$ cat src/rtl/rc4_decrypt_core.sv
// RC4 keystream generator (PRGA) over a shuffled 256x8 S RAM; XORs each keystream byte with the
// encrypted ROM and writes the plaintext RAM. Optional plaintext range check: RC4_VALID_CHECK_EN.
module rc4_decrypt_core #(
   parameter int unsigned MSG_LEN = 32,
   parameter int unsigned MADDR_W = 5
) (
   input  logic               clk,
   input  logic               reset_n,
   input  logic               start,
   output logic               done,
   output logic [7:0]         s_addr,
   output logic [7:0]         s_wdata,
   output logic               s_wren,
   input  logic [7:0]         s_rdata,
   output logic [MADDR_W-1:0] enc_addr,
   input  logic [7:0]         enc_rdata,
   output logic [MADDR_W-1:0] dec_addr,
   output logic [7:0]         dec_wdata,
   output logic               dec_wren,
   output logic               key_invalid
);

   localparam logic [MADDR_W-1:0] LAST_K = MADDR_W'(MSG_LEN - 1);
`ifdef RC4_VALID_CHECK_EN
   localparam bit VALID_CHECK = 1'b1;
`else
   localparam bit VALID_CHECK = 1'b0;
`endif

   typedef enum logic [3:0] {
      IDLE, RD_I, WAIT_I, RD_J, WAIT_J, WR_I, WR_J, RD_F, WAIT_F, WR_D, DONE
   } state_t;

   state_t             state, state_d;
   logic [7:0]         i, i_d, j, j_d, si, si_d, sj, sj_d;
   logic [MADDR_W-1:0] k, k_d;
   logic [7:0]         s_addr_d, s_wdata_d, dec_wdata_d;
   logic               s_wren_d, dec_wren_d, done_d, key_invalid_d;
   logic [MADDR_W-1:0] enc_addr_d, dec_addr_d;
   logic               plain_ok_c;
   logic               reject_c;

   // dec_wdata holds f^e while in WR_D, so the range check looks at the register
   assign plain_ok_c = ((dec_wdata >= 8'h61) && (dec_wdata <= 8'h7A)) || (dec_wdata == 8'h20);
   assign reject_c   = VALID_CHECK && !plain_ok_c;

   always_ff @(posedge clk or negedge reset_n) begin
      if (!reset_n) begin
         state       <= IDLE;
         i           <= '0;
         j           <= '0;
         k           <= '0;
         si          <= '0;
         sj          <= '0;
         s_addr      <= '0;
         s_wdata     <= '0;
         s_wren      <= 1'b0;
         enc_addr    <= '0;
         dec_addr    <= '0;
         dec_wdata   <= '0;
         dec_wren    <= 1'b0;
         done        <= 1'b0;
         key_invalid <= 1'b0;
      end else begin
         state       <= state_d;
         i           <= i_d;
         j           <= j_d;
         k           <= k_d;
         si          <= si_d;
         sj          <= sj_d;
         s_addr      <= s_addr_d;
         s_wdata     <= s_wdata_d;
         s_wren      <= s_wren_d;
         enc_addr    <= enc_addr_d;
         dec_addr    <= dec_addr_d;
         dec_wdata   <= dec_wdata_d;
         dec_wren    <= dec_wren_d;
         done        <= done_d;
         key_invalid <= key_invalid_d;
      end
   end

   // Next state and working registers, then outputs decoded from the state being entered
   always_comb begin
      state_d       = state;
      i_d           = i;
      j_d           = j;
      k_d           = k;
      si_d          = si;
      sj_d          = sj;
      key_invalid_d = key_invalid;
      s_addr_d      = '0;
      s_wdata_d     = '0;
      s_wren_d      = 1'b0;
      enc_addr_d    = '0;
      dec_addr_d    = '0;
      dec_wdata_d   = '0;
      dec_wren_d    = 1'b0;
      done_d        = 1'b0;

      unique case (state)
         IDLE: begin
            if (start) begin
               i_d           = '0;
               j_d           = '0;
               k_d           = '0;
               key_invalid_d = 1'b0;
               state_d       = RD_I;
            end
         end
         RD_I: begin
            i_d     = i + 8'd1;
            state_d = WAIT_I;
         end
         WAIT_I: begin
            si_d    = s_rdata;
            j_d     = j + s_rdata;
            state_d = RD_J;
         end
         RD_J:   state_d = WAIT_J;
         WAIT_J: begin
            sj_d    = s_rdata;
            state_d = WR_I;
         end
         WR_I:   state_d = WR_J;
         WR_J:   state_d = RD_F;
         RD_F:   state_d = WAIT_F;
         WAIT_F: state_d = WR_D;
         WR_D: begin
            key_invalid_d = key_invalid | reject_c;
            if ((k == LAST_K) || reject_c) begin
               state_d = DONE;
            end else begin
               k_d     = k + MADDR_W'(1);
               state_d = RD_I;
            end
         end
         DONE: begin
            if (!start) state_d = IDLE;
         end
         default: state_d = IDLE;
      endcase

      unique case (state_d)
         RD_I: s_addr_d = i_d + 8'd1;
         RD_J: s_addr_d = j_d;
         WR_I: begin
            s_addr_d  = i_d;
            s_wdata_d = sj_d;
            s_wren_d  = 1'b1;
         end
         WR_J: begin
            s_addr_d  = j_d;
            s_wdata_d = si_d;
            s_wren_d  = 1'b1;
         end
         RD_F: begin
            s_addr_d   = si_d + sj_d;
            enc_addr_d = k_d;
         end
         // only reached from WAIT_F, where keystream and cipher bytes are both valid
         WR_D: begin
            dec_addr_d  = k_d;
            dec_wdata_d = s_rdata ^ enc_rdata;
            dec_wren_d  = 1'b1;
         end
         DONE: done_d = 1'b1;
         default: ;
      endcase
   end

endmodule

$ cat config.mk
export PLATFORM = asap7
export DESIGN_NAME = rc4_decrypt_core
export DESIGN_NICKNAME = d
export VERILOG_FILES = /design/src/rtl/rc4_decrypt_core.sv
export SDC_FILE = /design/constraint.sdc
export NUM_CORES = 1
export LEC_CHECK = 0
export BUFFER_PORTS_ARGS = -buffer_cell BUFx2_ASAP7_75t_R
export CAP_MARGIN = 10
export CORE_MARGIN = 1
export CORE_UTILIZATION = 40
export CORNER = TC
export DETAILED_ROUTE_END_ITERATION = 6
export HOLD_SLACK_MARGIN = 3.0
export PLACE_DENSITY_LB_ADDON = 0.08
export SLEW_MARGIN = 20
export SYNTH_ARGS = -nofsm -noshare
export SYNTH_HDL_FRONTEND = slang
export SYNTH_SLANG_ARGS = --single-unit
$ cat constraint.sdc
# times in ps, capacitances in fF
create_clock -name clk -period 640 [get_ports clk]
set_clock_uncertainty 5 [all_clocks]
set_input_delay 96 -clock clk [delete_from_list [all_inputs] [get_ports clk]]
set_output_delay 96 -clock clk [all_outputs]
set_load 2 [all_outputs]
==> results of run 1 <==
## layout make-up
class | instances | area (µm²) | share of cell area [%]
Multi-Input combinational cell | 273 | 30.5 | 40.2
Tie cell | 79 | 3.46 | 4.55
Timing Repair Buffer | 59 | 4.36 | 5.74
Clock buffer | 12 | 1.40 | 1.84
Inverter | 80 | 3.51 | 4.63
Clock inverter | 4 | 0.335 | 0.442
Sequential cell | 78 | 29.6 | 39.0
Tap cell | 94 | 2.74 | 3.61
## power breakdown
part,internal (mW),switching [mW],total (mW)
Clock,0.0428,0.0526,0.0954
Combinational,0.250,0.250,0.500
Sequential,0.186,0.0442,0.230
## through the flow
stage	setup WS [ps]	total power, mW	utilization [%]	cells	hold slack, ps
2_1_floorplan	226	0.693	-	546	52.4
3_3_place_gp	157	0.729	45.5	663	55.9
3_5_place_dp	148	0.731	45.5	663	57.0
4_1_cts	143	0.828	46.5	679	44.6
5_1_grt	127	0.859	46.5	679	42.7
6_report	142	0.825	46.5	679	44.6
## worst max path at each step
stage                           end  slack (ps)  cells past startpoint
after floorplan           s_addr[7]         226                     12
after global placement    s_addr[6]         157                     11
after detailed placement  s_addr[6]         148                     11
after CTS                 s_addr[6]         143                     11
after global routing      s_addr[6]         127                     11
final                     s_addr[6]         142                     11
## flip-flops by register name, summed over array words and instances (netlist names), 4 cells and up
register   cells
enc_addr       5
s_addr         8
k              5
s_wdata        8
dec_addr       5
sj             8
dec_wdata      8
state          4
j              8
i              8
si             8
## kinds of logic after synthesis
| group | count (synthesis) | share of synthesized area [%] |
|---|---|---|
| buffers and inverters | 116 | 9.77 |
| adders and majority gates | 14 | 3.08 |
| other | 2 | 0.131 |
| xor gates and xnor gates | 31 | 7.52 |
| AOI/OAI and AO/OA | 108 | 18.9 |
| and+or+nand+nor | 120 | 16.2 |
| DFF | 78 | 44.3 |
## cell usage in the layout (no fill, tap or decap), types with 2 or more instances in the layout
cell         netlist  routed
TIEHIx1            1      78
OR2x2              9       9
BUFx4              0       9
OR3x1             19      19
OR4x1              9       9
FAx1               3       3
BUFx2             26      56
OA221x2            2       2
INVx3              0       2
OAI21x1           16      16
XNOR2x1            3       3
NAND2x1           22      22
AO221x1            5       5
AOI21x1            7       7
AND3x1            12      12
OA21x2            23      23
OA211x2           10      10
BUFx3              5       4
AND2x2            27      27
BUFx10             0       2
DFFASRHQNx1       78      78
MAJx2             11      11
AO32x1             3       3
AND4x1             5       5
XOR2x2            12      12
AO21x1            30      30
XNOR2x2           16      16
AO31x2             2       2
INVx1             79      79
NOR2x1            15      15
AOI211x1           2       2
AO222x2            4       4
## Yosys cell counts, types with 4 or more instances
| cell | n | area [µm²] |
|---|---|---|
| OAI21x1 | 16 | 1.87 |
| OR3x1 | 19 | 1.66 |
| NAND2x1 | 22 | 1.92 |
| INVx1 | 79 | 3.46 |
| OR4x1 | 9 | 0.919 |
| AND3x1 | 12 | 1.05 |
| DFFASRHQNx1 | 78 | 29.6 |
| NOR2x1 | 15 | 1.31 |
| AOI21x1 | 7 | 0.816 |
| BUFx2 | 26 | 1.90 |
| AO221x1 | 5 | 0.729 |
| AND4x1 | 5 | 0.510 |
| OA21x2 | 23 | 2.35 |
| MAJx2 | 11 | 1.44 |
| AND2x2 | 27 | 2.36 |
| OR2x2 | 9 | 0.787 |
| XNOR2x2 | 16 | 2.57 |
| BUFx3 | 5 | 0.437 |
| AO222x2 | 4 | 0.700 |
| OA211x2 | 10 | 1.17 |
| XOR2x2 | 12 | 1.92 |
| AO21x1 | 30 | 2.62 |
## layer usage
layer  share of wire, %  wire [µm]  vias up  global-route usage (%)
M1                    -          -     1657                       -
M2                   42        563     2573                    18.2
M3                   49        658      222                    14.9
M4                  6.4         86       40                    1.68
M5                  3.2         43        0                    2.67
M6                    0          0        0                       0
M7                    0          0        -                       0
==> out/metrics.yaml, run 1 <==
io_buffers: 55
worst_setup_path_start_kind: "register"
post-route-period-util_pct: 77.8
routed_wl_mm: 1.35
tns_ps: 0
max_cap_violations: 0
first_iter_violations: 91
status: "finished, final reports clean"
wire_per_inst_um: 1.99
reg2reg_depth: 11
drc_errors: 0
antenna_cells: 0
postCtsResizedCells: 0
die_area_um2: 222
critical_path.max_fanout: 14
crit_type: "register to register"
hpwlAfterDp_um: 998
worstPathArrival_ps: 552
cp_num_buf_inv: 1
clock_path_buffers: 2
rows: 47
peakVddDrop_mv: 2.37
die-width_um: 14.9
post_dp_cell_area_um2: 74.2
ctsHoldBuffers: 0
grt_pass1_vias: 4054
startpoint: "state[1]"
seq_area_frac_synth_pct: 44.3
fin_crit_ps: 498
layout-drive-gt1-share_pct: 33.5
first_pass_iters: 4
r2r_start: "state[1]"
syn_avg_cell_area_um2: 0.142
ys_ff_latch: 78
drv_slew: 0
crit_family: "adder cells"
r2r_slack_ps: 142
avgViaCountPerCell: 6.62
cpMaxStageDelayCell: "DFFASRHQNx1"
synth_ff_type: "DFFASRHQNx1"
powerDensity_nw_per_um2: 10900
path_common_cell: "MAJx2"
crit_path_end_kind: "register"
ios: 57
max_clock_freq_mhz: 2010
synthDistinctLibCells: 39
ant_nets: 0
worstPathRequired_ps: 694
start_util_pct: 40.9
cts_tree: "done"
grt_pass1_wl_mm: 2.14
hold_violations: 0
grt_util_all_layers_pct: 7.65
final_area_um2: 75.9
nFillCells: 878
numCtsBuffers: 9
synthArstFlopShare_pct: 100
via_count: 4492
synth_cells: 469
cts_setup_buffers: 0
cts_sinks: 78
cts.htree.levels: 3
clk_latency_ps: 65
gp_congestion: 0.567
yosys_warnings: 1
rsz0062_at_grt: "no"
p_leak_nw: 49.9
die_h_um: 14.9
path_cells: "NAND2x1 -> OR3x1 -> AOI21x1 -> FAx1 -> INVx1 -> MAJx2 -> AO21x1 -> MAJx2 -> MAJx2 -> XNOR2x1 -> AO222x2"
area.growth.synth_to_final_pct: 13.8
final_nets: 602
setup_violations: 0
slowest_delay_ps: 110
holdCritPathClass: "input port to asynchronous set/reset pin"
worstMarginPinSlew_ps: 150
cts_root_buf: "BUFx4"
netlist_area_um2: 66.7
cts.reportedPaths.clkPinSlew_ps: 25
regToRegEndpoint: "s_addr[6]"
core-area_um2: 163
grt_max_degree: 49
timing.slew.headroom_pct: 53.0
overflow: 0
(Power assumes the default switching activity.)
==> inputs of run 2 (changes only) <==
==> constraint.sdc (replaced) <==
# times in ps, capacitances in fF
create_clock -name clk -period 430 [get_ports clk]
set_clock_uncertainty 5 [all_clocks]
set_input_delay 64.5 -clock clk [delete_from_list [all_inputs] [get_ports clk]]
set_output_delay 64.5 -clock clk [all_outputs]
set_load 2 [all_outputs]
==> run 2 against run 1 <==
Total power is 52% higher. Register-to-register slack worse by 130 ps. Combinational power is 58% higher. Worst setup slack worse by 130 ps. First-iteration DRC count is 42% higher. Highest routed layer unchanged. Sequential share of layout area is 1.1 points lower. Largest cell class unchanged. Clock-buffer cell count is 2 lower.
==> out/metrics.yaml, run 2 (same netlist as run 1, synthesis figures left out) <==
status: "finished, final reports clean"
grt_pass1_wl_mm: 2.15  # +0.56%
die-width_um: 14.9  # unchanged
worstPathArrival_ps: 477  # -75 ps
cts_root_buf: "BUFx4"
cts.htree.levels: 3  # unchanged
route.m3.wl_um: 641  # -2.6%
core-area_um2: 163  # unchanged
final_area_um2: 78.0  # +2.8%
timing.slew.headroom_pct: 71.6  # +19 points
via_count: 4461  # -0.69%
r2r_slack_ps: 9  # -133 ps
crit_type: "register to register"
grt_max_degree: 79  # +61%
p_total_mw: 1.25  # +52%
cts_sinks: 78  # unchanged
grt_util_all_layers_pct: 7.61  # -0.035 points
reg2reg_depth: 12  # +1
max_clock_freq_mhz: 2370  # +18%
peakVddDrop_mv: 3.99  # +69%
cts.reportedPaths.clkPinSlew_ps: 26  # +2 ps
final_nets: 623  # +3.5%
holdCritPathClass: "input port to asynchronous set/reset pin"
max_cap_violations: 0  # unchanged
r2r_start: "state[3]"
layout-drive-gt1-share_pct: 35.8  # +2.3 points
overflow: 0  # unchanged
rsz0062_at_grt: "no"
hold_ws_ps: 11.4  # -33.2 ps
gp_congestion: 0.571  # +0.62%
worst_setup_path_start_kind: "register"
die_area_um2: 222  # unchanged
first_pass_iters: 4  # unchanged
ant_nets: 0  # unchanged
wire_per_inst_um: 1.93  # -3.3%
m2_length_um: 574  # +2.0%
setup_slack_ps: 8.81  # -133 ps
final_cells: 700  # +3.1%
first_iter_violations: 129  # +42%
antenna_cells: 0  # unchanged
die_h_um: 14.9  # unchanged
final_common_cell: "INVx1"
clock_path_buffers: 2  # unchanged
hpwlAfterDp_mm: 1.01  # +1.2%
post-place-cells: 682  # +2.9%
finalCoreUtilization_pct: 47.8  # +1.3 points
start_util_pct: 40.9  # unchanged
post_dp_cell_area_um2: 75.9  # +2.3%
worstPathRequired_ps: 485  # -209 ps
powerDensity_nw_per_um2: 16000  # +47%
numCtsBuffers: 9  # unchanged
post-route-period-util_pct: 98.0  # +20 points
critical_path.max_fanout: 7  # -7
worstMarginPinSlew_ps: 91.0  # -59.3 ps
area.growth.synth_to_final_pct: 17.0
cts_setup_buffers: 0  # unchanged
tns_ps: 0  # unchanged
nFillCells: 882  # +0.46%
preCtsSetupSlack_ps: 14.5  # -134 ps
grt_pass1_vias: 4155  # +2.5%
wl_m4_um: 92  # +7.0%
regToRegEndpoint: "s_addr[6]"
crit_path_end_kind: "register"
drc_errors: 0  # unchanged
cts_tree: "done"
fin_crit_ps: 421  # -76.5 ps
ctsHoldBuffers: 0  # unchanged
p_leak_nw: 53.2  # +6.6%
routed_wl_mm: 1.35  # -0.30%
avgViaCountPerCell: 6.37  # -3.7%
ios: 57  # unchanged
postCtsResizedCells: 0  # unchanged
layout_common_cells: "INVx1, DFFASRHQNx1, TIEHIx1, BUFx2, AO21x1"
rows: 47  # unchanged
clk_latency_ps: 65  # about the same
hold_violations: 0  # unchanged
setup_violations: 0  # unchanged
drv_slew: 0  # unchanged
io_buffers: 55  # unchanged
-- run 2: cell count changes in the layout (fill, tap and decap cells not counted) --
cell     change
BUFx10       -2
BUFx12f      +1
BUFx16f      +1
BUFx3       +18
BUFx6f       +1
INVx6        +2
-- run 2: how the worst max path moves through the flow --
stage / start / endpoint / slack (ps) / cells after the start
4_1_cts: state[3] / s_addr[6] / 10 / 12
6_report: state[3] / s_addr[6] / 9 / 12
3_5_place_dp: s_rdata[1] / s_addr[7] / 14 / 13
2_1_floorplan: state[3] / s_addr[6] / 25 / 13
3_3_place_gp: s_rdata[1] / s_addr[5] / 16 / 12
5_1_grt: state[3] / s_addr[6] / 0.7 / 12
-- run 2: area by class of cell --
class	count	area, µm²	area share [%]
clock buffers	10	0.991	1.27
multi-input cells	273	30.5	39.1
tie cells	79	3.46	4.43
inverters	80	3.51	4.50
clock inverters	6	0.569	0.729
flip-flops and latches	78	29.6	37.9
repair buffers	80	6.66	8.54
well taps	94	2.74	3.51
-- run 2: where the power goes --
group / internal, mW / switching [mW]
Sequential: 0.276 / 0.0499
Combinational: 0.399 / 0.392
Clock: 0.0478 / 0.0840
Total: 0.723 / 0.526
-- run 2: routing by layer --
metal  global-route usage (%)  part of all wire, %  up-vias
M1                          -                    -     1697
M2                       18.1                   43     2515
M3                       14.8                   48      210
M4                       1.88                  6.8       39
M5                       2.56                  2.9        0
M6                          0                    0        0
M7                          0                    0        -
-- run 2: worst max-delay path: stages (launching register included) --
cell and delay (ps):
DFFASRHQNx1 73, BUFx3 34, NAND2x2 14, OR4x1 42, AND4x1 27, FAx1 25
INVx1 18, MAJx2 29, AO21x1 26, MAJx2 31, MAJx2 30, XNOR2x1 20
AO222x2 40
